--- src/rtl/lif_neuron_engine.sv ---
// Leaky-integrate-and-fire timestep engine: reads one SVR spike vector, then one
// WVR weight word per neuron. It updates the membrane potentials and emits a spike vector.
// Latency N_NEURONS+2 cycles from accepted start to done; start is ignored unless IDLE.
module lif_neuron_engine #(
  parameter int                 N_NEURONS  = 8,
  parameter int                 WVR_BASE   = 0,
  parameter int                 LEAK_SHIFT = 4,
  parameter logic signed [15:0] THRESHOLD  = 16'sd64
) (
  input  logic                 clk,
  input  logic                 reset,
  input  logic                 start,
  input  logic [4:0]           spike_sel,
  output logic [4:0]           svr_readaddr,
  input  logic [31:0]          svr_readdata,
  output logic [4:0]           wvr_readaddr,
  input  logic [31:0]          wvr_readdata,
  output logic                 busy,
  output logic                 done,
  output logic [N_NEURONS-1:0] spike_out,
  input  logic [2:0]           vmem_sel,
  output logic [15:0]          vmem_data
);

  typedef enum logic [1:0] {IDLE, LOAD, ACCUM, DONE} state_t;

  state_t                state_q, state_d;
  logic [4:0]            svr_addr_q, svr_addr_d;
  logic [2:0]            cnt_q, cnt_d;
  logic [31:0]           s_q, s_d;
  logic [N_NEURONS-1:0]  spk_acc_q, spk_acc_d;
  logic [N_NEURONS-1:0]  spike_out_q, spike_out_d;
  logic                  busy_q, busy_d;
  logic                  done_q, done_d;
  logic signed [15:0]    v_q [N_NEURONS];
  logic signed [15:0]    v_d [N_NEURONS];

  // Datapath for the neuron currently addressed by cnt_q
  logic [3:0]            s_nib;
  logic signed [9:0]     syn_sum;
  logic signed [15:0]    v_cur;
  logic signed [15:0]    v_leak;
  logic signed [17:0]    v_new;
  logic signed [15:0]    v_sat;
  logic                  fire;

  assign s_nib        = s_q[{cnt_q, 2'b00} +: 4];
  assign wvr_readaddr = 5'(WVR_BASE) + {2'b00, cnt_q};
  assign svr_readaddr = svr_addr_q;
  assign busy         = busy_q;
  assign done         = done_q;
  assign spike_out    = spike_out_q;

  // Synaptic sum, leak, saturation and threshold decision for neuron cnt_q
  always_comb begin
    syn_sum = '0;
    for (int k = 0; k < 4; k++) begin
      if (s_nib[k]) begin
        syn_sum = syn_sum + $signed({{2{wvr_readdata[8*k+7]}}, wvr_readdata[8*k +: 8]});
      end
    end
    // Mux instead of direct indexing keeps N_NEURONS < 8 from reading past the array
    v_cur = '0;
    for (int i = 0; i < N_NEURONS; i++) begin
      if (cnt_q == 3'(i)) v_cur = v_q[i];
    end
    v_leak = v_cur >>> LEAK_SHIFT;
    v_new  = $signed({{2{v_cur[15]}}, v_cur})
           - $signed({{2{v_leak[15]}}, v_leak})
           + $signed({{8{syn_sum[9]}}, syn_sum});
    if (v_new > 18'sd32767)       v_sat = 16'sh7FFF;
    else if (v_new < -18'sd32768) v_sat = 16'sh8000;
    else                          v_sat = v_new[15:0];
    fire = (v_sat >= THRESHOLD);
  end

  // Next-state for the control FSM and all datapath registers
  always_comb begin
    state_d     = state_q;
    svr_addr_d  = svr_addr_q;
    cnt_d       = cnt_q;
    s_d         = s_q;
    spk_acc_d   = spk_acc_q;
    spike_out_d = spike_out_q;
    v_d         = v_q;
    unique case (state_q)
      IDLE: begin
        if (start) begin
          svr_addr_d = spike_sel;
          state_d    = LOAD;
        end
      end
      LOAD: begin
        s_d     = svr_readdata;
        cnt_d   = 3'd0;
        state_d = ACCUM;
      end
      ACCUM: begin
        for (int i = 0; i < N_NEURONS; i++) begin
          if (cnt_q == 3'(i)) begin
            v_d[i]       = fire ? 16'sd0 : v_sat;
            spk_acc_d[i] = fire;
          end
        end
        if (cnt_q == 3'(N_NEURONS - 1)) state_d = DONE;
        else                            cnt_d   = cnt_q + 3'd1;
      end
      DONE: begin
        spike_out_d = spk_acc_q;
        state_d     = IDLE;
      end
      default: state_d = IDLE;
    endcase
    // Status outputs are registered and track the state being entered
    busy_d = (state_d == LOAD) || (state_d == ACCUM);
    done_d = (state_d == DONE);
  end

  // Register update; reset aborts any timestep and clears all potentials
  always_ff @(posedge clk) begin
    if (reset) begin
      state_q     <= IDLE;
      svr_addr_q  <= '0;
      cnt_q       <= '0;
      s_q         <= '0;
      spk_acc_q   <= '0;
      spike_out_q <= '0;
      busy_q      <= 1'b0;
      done_q      <= 1'b0;
      for (int i = 0; i < N_NEURONS; i++) v_q[i] <= '0;
    end else begin
      state_q     <= state_d;
      svr_addr_q  <= svr_addr_d;
      cnt_q       <= cnt_d;
      s_q         <= s_d;
      spk_acc_q   <= spk_acc_d;
      spike_out_q <= spike_out_d;
      busy_q      <= busy_d;
      done_q      <= done_d;
      for (int i = 0; i < N_NEURONS; i++) v_q[i] <= v_d[i];
    end
  end

  // Membrane-potential readback; indices beyond the neuron count read as zero
  always_comb begin
    vmem_data = '0;
    for (int i = 0; i < N_NEURONS; i++) begin
      if (vmem_sel == 3'(i)) vmem_data = v_q[i];
    end
  end

endmodule

--- config.mk ---
export PLATFORM = asap7
export DESIGN_NAME = lif_neuron_engine
export DESIGN_NICKNAME = d
export VERILOG_FILES = /design/src/rtl/lif_neuron_engine.sv
export SDC_FILE = /design/constraint.sdc
export NUM_CORES = 1
export LEC_CHECK = 0
export BUFFER_PORTS_ARGS = -buffer_cell BUFx2_ASAP7_75t_R
export CORE_MARGIN = 1.5
export CORE_UTILIZATION = 35
export CORNER = BC
export CTS_BUF_LIST = BUFx16f_ASAP7_75t_R
export DETAILED_ROUTE_END_ITERATION = 7
export REMOVE_ABC_BUFFERS = 1
export SLEW_MARGIN = 5
export SYNTH_ARGS = -nofsm -noshare
export SYNTH_HDL_FRONTEND = slang
export SYNTH_SLANG_ARGS = --single-unit
--- constraint.sdc ---
# times in ps, capacitances in fF
create_clock -name clk -period 1270 [get_ports clk]
set_input_delay 127 -clock clk [delete_from_list [all_inputs] [get_ports clk]]
set_output_delay 127 -clock clk [all_outputs]
set_load 1 [all_outputs]
======== After elaboration in Yosys (flattened, before gate mapping) ========
Cells that the tools add are included.
W data, S select, Z words.
operators by class
  reduce and logical (&&, ||, !) cells .... 15
  multiplexer cells ....................... 28
  shift operators ......................... 1
  magnitude comparators ................... 3
  add/sub/neg operators ................... 6
  equality and inequality tests ........... 21
operator list
  cell                    number
  $mux W16                19
  $mux W10                4
  $shiftx A32 B6 Y4       1
  $add A10 B8 Y10         3
  $eq A3 B3 Y1 const B    8
  $reduce_and A2 Y1       10
  $add A17 B10 Y18        1
  $gt A18 B16 Y1 const B  1
  $lt A18 B16 Y1 const B  1
  $sub A16 B12 Y17        1
  $ge A16 B8 Y1 const B   1
  $eq A3 B2 Y1 const B    4
  $eq A2 B2 Y1 const B    4
  $pmux W2 S4             1
  $eq A3 B1 Y1 const B    2
  $logic_not A3 Y1        2
  $pmux W3 S2             1
  $eq A2 B1 Y1 const B    2
  $mux W2                 2
  $add A3 B1 Y3 const B   1
  $mux W3                 1
  $logic_not A2 Y1        1
  $ne A2 B2 Y1 const B    1
  $reduce_bool A2 Y1      1
  $logic_or A1 B1 Y1      1
word-level totals
  bits of input ports ..................... 75
  output and inout port bits .............. 36
  word-level logic and storage cells ...... 97
  register bits after elaboration ......... 188

======== Depth between registers and ports, before layout ========
Gate-level depths: netlist of the first run.
  word-level depth ........................ 16
  mapped depth ............................ 44
  depth with buffers taken out ............ 39

======== Worst setup path before layout of the first run ========
Ideal clock, no wire load.
  path kind ............................... flip-flop to flip-flop
  start point ............................. register cnt_q[2]
  end point ............................... register v_q[80] (netlist name)
  required time ........................... 1254.6 ps
  library setup time ...................... 15.4 ps
  period minus slack after synthesis ...... 987.5 ps
  stages on the path, launching flop included .. 44
  setup slack ............................. 282.5 ps
  arrival time ............................ 972.1 ps
  path buffers ............................ 4
  cells stage by stage .................... DFFHQNx1 -> INVx2 -> BUFx4f -> AND2x4 -> AOI221x1 -> AND2x2 -> BUFx2 -> NAND2x1 -> FAx1 -> AO21x1 -> FAx1 -> INVx1 -> FAx1 -> FAx1 -> NOR2x1 -> AO21x1 -> FAx1 -> FAx1 -> (+8 left out) -> FAx1 -> MAJx2 -> MAJx2 -> INVx1 -> MAJx2 -> MAJx2 -> INVx1 -> MAJx2 -> MAJx2 -> MAJx2 -> MAJx2 -> AO21x1 -> INVx1 -> AND3x1 -> OR3x2 -> BUFx6f -> BUFx12f -> AO32x1
on the way
  longest elaborated chain between the ends .. 16
  elaborated cells on any way between the ends .. 33
  classes of those cells .................. 5 x add/sub; 3 x order compare; 7 x eq/ne; 1 x shift; 15 x mux; 2 x reduce/logical
ends and longest elaborated chain
  what                                                       RTL line  RTL
  from (decl)                                                29        logic [2:0] cnt_q, cnt_d;
  from (signal assigned)                                     134       cnt_q <= cnt_d;
  branches (longest 16 deep; another with $add A17 B10 Y18)  n/a
  to (decl)                                                  35        logic signed [15:0] v_q [N_NEURONS];
Several ways; the timed one is not identified.
A chain may end at the register's enable or synchronous reset.

======== Final worst setup path of the first run ========
  start point ............................. register cnt_q[0]
  end point ............................... register v_q[51] (netlist name)
Same word-level chain as after synthesis.

==> impl.org, run 1 <==
** Run status
- Outcome :: complete, no violations

** CTS
- Number of buffers inserted by hold repair at cts :: 0
- Total clock sinks :: 188
- Clock-pin slew was measured on the worst setup and hold paths at 11 ps.
- Level count of the clock H-tree :: 4
- TritonCTS built the clock tree.
- Post-CTS Repair Setup Buffers :: 0
- Clock network latency to the later pin of the worst-skew pair :: 51 ps
- TritonCTS created 17 clock buffers.
- Resize count post-CTS :: 0
- The root buffer cell chosen for the clock tree is BUFx16f.
- Counting along the longest clock path gives a buffer depth of 2.

** Floorplan
- FP Rows :: 82
- Effective utilization at floorplan :: 35.4%
- The core region is 494 µm².
- 111 I/O pins were placed.
- Die footprint :: 642 µm²
- Die Ht :: 25.3 µm
- From left edge to right edge, the die measures 25.3 µm.

** Timing
- Unrepaired setup endpoints after global routing :: no
- The final count of pins violating max slew was 0.
- Final hold slack :: 37.9 ps
- Max frequency :: 844 MHz
- Max Clock Skew :: 6.82 ps
- Max-slew headroom at the worst pin :: 29.1%
- The count of final hold-check violations came to 0.
- Final-report setup violation count :: 0
- After layout, the worst setup slack is 84.9 ps.
- Transition time at the pin with the least slew margin :: 227 ps
- Fin crit share :: 93.3%
- Post-layout minimum cycle time :: 1185 ps
- Sum of negative setup slack :: 0 ps

** Place
- Input/output buffers :: 108
- Inst Count DP :: 1528
- Once detailed placement completed, the half-perimeter wirelength came to 3160 µm.
- Total placed instance area :: 179 µm²
- Place WS :: 120 ps
- The congestion estimate from routability-driven global placement came to 0.576.

** Pwr
- The analysis attributes to cell leakage a power of 123 nW.
- Worst VDD drop :: 1.88 mV
- Power comes to 0.913 mW.
- Power spread over the standard cell area amounts to 4860 mW/mm².

** Setup path
- Worst-path cell with the longest stage delay :: DFFHQNx1
- Data required, critical path :: 1313 ps
- The startpoint identified for the worst register-to-register timing path is cnt_q[0].
- Path type of the worst setup path :: reg -> reg
- On the worst path, the slowest cell contributes a delay of 73 ps.
- STA classifies the critical path endpoint as a flop.
- Arrival @ worst endpoint :: 1228 ps
- In this run the worst path has a maximum fanout of 77.
- Category of the worst setup path launch point :: flop
- Cell with the most instances on the worst path :: MAJx2
- The setup check on the worst reg-to-reg path leaves a slack of 85 ps.
- Worst flop-to-flop path endpoint :: v_q[51]
- Worst Reg-to-Reg Cells :: 39

** Yosys
- After technology mapping, the gate count stands at 1363.
- Avg Synthesized Cell Area :: 0.128 µm²
- After synthesis, the share of flip-flops with an asynchronous set or reset is 0%.
- Commonest register cell after synthesis :: DFFHQNx1
- In this run, distinct cell masters in the synthesized netlist total 48.
- Area leader, netlist :: DFFHQNx1
- Flops & latches, synth :: 188
- In the post-synthesis netlist, the cell with the most instances is DFFHQNx1.
- Most frequent cells after synthesis :: DFFHQNx1, INVx1, AO32x1
- Yosys warning count :: 1
- Synth area leaders :: DFFHQNx1, AO32x1, OAI22x1
- Summed over its instances, the top area cell type makes up 31.4% of the synthesized netlist area.
- After synthesis the cells add up to 175 µm².
- Sequential fraction of the synthesis area :: 31.4%

** Worst hold path
- Hold path start :: spk_acc_q[7]
- The worst hold path terminates at spk_acc_q[7].
- In this run the worst hold path is classified as reg -> reg.
- Counting instances, the worst hold path has a depth of 1.

** Flow run
- Maximum capacitance violations :: 0

** Route
- The first detailed-routing pass took 4 iterations.
- For this block, the routed nets add up to 4830 µm of wire.
- Vias post-DR :: 13619
- Final antenna-violating net count :: 0
- Routed vias/inst :: 8.72
- Routed len/inst :: 3.09 µm
- For this block, the initial DRC count from the detailed router was 425.
- In the routed design, unresolved DRC markers number 0.

** Final layout
- Number of antenna diodes :: 0
- Post-route insts no fill :: 1561
- Cells fill 38.0% of the core in the end.
- Synth-to-Final Area Change :: 7.49%
- The finished cells cover 188 µm².
- At the end of the flow, the number of nets in the layout was 1488.
- Ratio of cells with drive above 1 in the final layout :: 33.1%

** GRT
- Entering global routing, the biggest net connects 104 pins.
- Vias in the first global route :: 11758
- The first global-routing pass estimated 7100 µm of wire.
- Summed over all layers, the global routing overflow is 0.
- Tot GR Track Use :: 8.91%
cells by family after synthesis:
| group | count (synthesis) | share of synthesized area (%) |
|---|---|---|
| AND/OR/NAND/NOR | 406 | 21.0 |
| flip-flops | 188 | 31.4 |
| buffers and inverters | 261 | 8.89 |
| other | 1 | 0.0251 |
| adder cells (fa/ha/maj) | 56 | 5.42 |
| XOR/XNOR | 36 | 3.31 |
| AO/OA/AOI/OAI | 415 | 30.0 |
state kept, by name (all words and copies together), names as in the netlist:
signal,cells
spk_acc_q,8
spike_out,8
cnt_q,3
done,1
state_q,2
v_q,128
busy,1
s_q,32
svr_readaddr,5
layout make-up:
| cell class | instances | area (µm²) |
|---|---|---|
| fill | 2353 | 306 |
| clock buffer | 20 | 6.42 |
| sequential | 188 | 54.8 |
| tie | 2 | 0.0875 |
| inverter | 147 | 6.47 |
| timing repair buffer | 115 | 8.84 |
| tap | 164 | 4.78 |
| clock inverter | 12 | 1.98 |
| multi-input combinational | 913 | 104 |
layer usage:
layer,global-route usage [%],wire length (µm)
M7,0,0
M6,0,0
M5,1.78,135
M4,2.83,575
M3,17.5,2290
M2,21.2,1830
critical path, delay by kind of cell, from the launching register on:
family	cells	cell delay, ps
fa+ha+maj	13	412
simple gates	10	233
compound gates	6	170
xor+xnor	5	129
buf+inv	5	97
flops	1	73
placed cells by master, fill, tap and decap left out, drive strengths merged:
cell | Yosys | layout
AND2 | 96 | 96
AND3 | 28 | 28
AND4 | 8 | 8
AND5 | 2 | 2
AO21 | 37 | 37
AO211 | 1 | 1
AO22 | 5 | 5
AO221 | 3 | 3
AO31 | 4 | 4
AO32 | 123 | 123
AO33 | 1 | 1
AOI21 | 7 | 7
AOI211 | 4 | 4
AOI22 | 1 | 1
AOI221 | 3 | 3
BUF | 114 | 135
CKINVDC | 0 | 3
DFFHQN | 188 | 188
FA | 29 | 29
INV | 147 | 156
MAJ | 27 | 27
NAND2 | 83 | 83
NOR2 | 96 | 96
NOR3 | 5 | 5
OA21 | 25 | 25
OA211 | 62 | 62
OA22 | 19 | 19
OA221 | 1 | 1
OA222 | 9 | 9
OA31 | 4 | 4
OA33 | 3 | 3
OAI21 | 21 | 21
OAI22 | 82 | 82
OR2 | 19 | 19
OR3 | 44 | 44
OR4 | 21 | 21
OR5 | 4 | 4
TIELO | 1 | 2
XNOR2 | 29 | 29
XOR2 | 7 | 7
worst max path at each step:
stage	end	slack (ps)	depth (start not counted)	start
after floorplan	v_q[113]	128	39	cnt_q[2]
after global placement	v_q[31]	139	38	cnt_q[0]
after detailed placement	v_q[31]	120	38	cnt_q[0]
after CTS	v_q[111]	116	38	cnt_q[0]
after global routing	v_q[51]	54	39	cnt_q[0]
final	v_q[51]	85	39	cnt_q[0]
power breakdown:
group	internal [mW]	switching, mW	total (mW)
Combinational	0.156	0.252	0.408
Clock	0.152	0.110	0.262
Sequential	0.236	0.00724	0.243
Total	0.544	0.369	0.913
Power figures use the tool's default switching activity.
==> run 2: changes to the inputs <==
Settings changed: CTS_BUF_LIST BUFx16f_ASAP7_75t_R to BUFx2_ASAP7_75t_R BUFx4_ASAP7_75t_R BUFx8_ASAP7_75t_R.
==> impl.org, run 2 (synthesis gave the netlist of run 1 again) <==
** Run status
- The run finished with clean final reports.

** Route
- M4 routed WL :: 546 µm (-5.0%)
- Final routed DRC violation total :: 0 (unchanged)
- Routed vias/inst :: 8.78 (+0.65%)
- Vias post-DR :: 13707 (+0.65%)
- Final antenna-violating net count :: 0 (unchanged)
- Routed len/inst :: 3.08 µm (-0.48%)
- Total routed wirelength :: 4810 µm (-0.48%)
- Drt first-iter violations :: 377 (-11%)
- The length of routed wiring on M2 came to 1850 µm (+1.3%).
- The highest layer touched by signal routing is M5.
- Routed wire length on M3 :: 2300 µm (+0.17%)
- The length of the first detailed-routing pass in iterations was 4 (unchanged).

** Final layout
- The fraction of layout instances using a drive strength above 1 is 33.1% (unchanged).
- The register with the most flip-flops in the final layout is v_q.
- The footprint of the flip-flops and latches came to 54.8 µm² (unchanged).
- The area growth from synthesis to layout is 5.67%.
- The final net count is 1488 (unchanged).
- Leaving out fill and tap cells, the most frequent cell in the layout is DFFHQNx1.
- The final-layout fill cell count was 2369 (+0.68%).
- The total non-filler cell area in the finished layout came to 184 µm² (-1.7%).
- Number of antenna diodes :: 0 (unchanged)
- Largest registers ranked by flip-flop count :: v_q x128, s_q x32
- Most frequent cells in the layout :: DFFHQNx1, INVx1, AO32x1
- Flip-flop count of the largest register after layout :: 128 (unchanged)
- Multi-input logic area :: 104 µm² (unchanged)

** Place
- DPL Wire Length :: 3160 µm (unchanged)
- The cell area after placement is 179 µm² (unchanged).
- The last weighted congestion value of the routability-driven placer is 0.576 (unchanged).
- The number of buffer cells added on primary ports came to 108 (unchanged).

** CTS
- TritonCTS clock tree :: done
- CTS Buf Count :: 17 (unchanged)
- The worst-case clock buffer depth came to 2 (unchanged).
- The clock latency on the worst-skew pair is 53 ps (+2 ps).
- The count of hold buffers inserted by post-cts repair was 0 (unchanged).
- Resize count post-CTS :: 0 (unchanged)
- CTS root buf :: BUFx8
- The number of buffers inserted by post-CTS setup repair was 0 (unchanged).
- Total clock sinks :: 188 (unchanged)
- The post-CTS clock slew at the launch and capture registers of the worst setup and hold paths came to 16 ps (+5 ps).
- Level count of the clock H-tree :: 4 (unchanged)

** Setup path
- Arrival @ worst endpoint :: 1208 ps (-20 ps)
- STA classifies the critical path endpoint as a flop.
- Top fanout value on the critical path :: 77 (unchanged)
- Reg-to-Reg Start :: cnt_q[0]
- The cell that appears most often on the critical path is MAJx2.
- CP top delay family :: adder cells
- On the critical path, the stage with the largest delay is an instance of DFFHQNx1.
- Buffering stage count on the worst path with inverters included :: 6 (+1)
- Critical Path Max Stage Delay :: 75 ps (+2 ps)
- Category of the worst setup path launch point :: flop
- CP Launch Point :: cnt_q[0]
- Data required, critical path :: 1311 ps (-2 ps)
- Path type of the worst setup path :: reg -> reg

** Pwr
- The proportion of total power due to net switching was 43.4% (+3.0 points).
- The net switching power is 0.354 mW (-4.1%).
- Part of the total power dissipated in sequential elements :: 29.7% (+3.1 points)
- The maximum vdd drop is 1.82 mV (-3.6%).
- The total power density per cell area came to 4420 mW/mm² (-9.1%).
- Tot Pwr :: 0.815 mW (-11%)
- The internal power is 0.461 mW (-15%).
- Leakage power of the design :: 119 nW (-3.1%)
- The proportion of power drawn by combinational gates was 49.7% (+5.0 points).
- The part of the total power dissipated in the clock network is 20.6% (-8.1 points).

** GRT
- Tot GR Track Use :: 8.87% (-0.037 points)
- The total grt overflow is 0 (unchanged).
- The wire length of the first global-routing pass was 7090 µm (-0.23%).
- The number of global-route vias before repair was 11764 (+0.051%).
- The largest net degree at the start of global routing is 104 (unchanged).

** Floorplan
- The full die area came to 642 µm² (unchanged).
- FP Rows :: 82 (unchanged)
- Effective utilization at floorplan :: 35.4% (unchanged)
- Die Ht :: 25.3 µm (unchanged)
- Std-Cell Core Area :: 494 µm² (unchanged)
- The horizontal die dimension is 25.3 µm (unchanged).
- The top-level port count came to 111 (unchanged).

** Timing
- Max frequency :: 857 MHz (+1.6%)
- Fin crit share :: 91.9% (-1.5 points)
- Setup repair after global routing left no endpoint under its margin.
- The count of final hold-check violations was 0 (unchanged).
- The total setup violations reported at the end of the flow came to 0 (unchanged).
- The final critical path time including I/O delays and setup was 1167 ps (-18.6 ps).
- The worst slew margin relative to its limit came to 28.8% (-0.32 points).
- The aggregate negative setup slack came to 0 ps (unchanged).
- The final count of pins violating max slew came to 0 (unchanged).
- Max Clock Skew :: 5.76 ps (-1.05 ps)
- Transition time at the pin with the least slew margin :: 228 ps (+1.03 ps)

** Worst hold path
- The worst hold path begins at spk_acc_q[7].
- Type of the worst min-delay path :: reg -> reg

** Flow run
- The max-cap check violation count came to 0 (unchanged).
-- run 2: changes by cell type in the layout (fill, tap and decap cells not counted) --
cell,previous run,this run
BUFx16f,21,1
BUFx8,0,17
INVx4,0,3
-- run 2: per-stage QoR --
step / hold WS, ps / util [%] / worst slack, ps / std cells
CTS: 38.3 / 37.3 / 119 / 1560
finish: 37.9 / 37.4 / 103 / 1561
global route: 40.4 / 37.4 / 59.3 / 1561
detailed placement: 38.1 / 36.2 / 120 / 1528
floorplan: 35.9 / - / 128 / 1250
global placement: 38.0 / 36.2 / 139 / 1528
-- run 2: worst reg2reg max path, delay by kind of cell, from the launching register on --
family	cells	stage delay, ps
flops	1	75
buf+inv	6	114
xor+xnor	4	104
compound gates	6	193
simple gates	10	232
fa+ha+maj	14	441
-- run 2: cell type report --
cell class / instances / area share [%]
Multi-Input combinational cell: 913 / 56.5
Inverter: 147 / 3.51
Clock buffer: 17 / 1.61
Tie cell: 2 / 0.0474
Timing Repair Buffer: 115 / 4.79
Clock inverter: 15 / 1.22
Tap cell: 164 / 2.59
Sequential cell: 188 / 29.7
-- run 2: metal layers --
metal	up-vias	track usage, %
M1	4898	-
M2	7732	21.3
M3	973	17.5
M4	104	2.59
M5	0	1.80
M6	0	0
M7	-	0
-- run 2: path summary, 6_finish.rpt --
| path | slack, ps | to | depth (start not counted) |
|---|---|---|---|
| hold reg to reg | 38 | spk_acc_q[7] | 1 |
| setup / recovery | 103 | v_q[114] | 40 |
| setup reg to reg | 103 | v_q[114] | 40 |
| hold / removal | 38 | spk_acc_q[7] | 1 |
-- run 2: power groups by stage --
stage | logic [mW] | registers [mW] | clock network (mW)
after global placement | 0.399 | 0.250 | 0
after global routing | 0.420 | 0.242 | 0.174
after floorplan | 0.330 | 0.249 | 0
after detailed placement | 0.401 | 0.250 | 0
after CTS | 0.402 | 0.242 | 0.168
final | 0.406 | 0.242 | 0.168
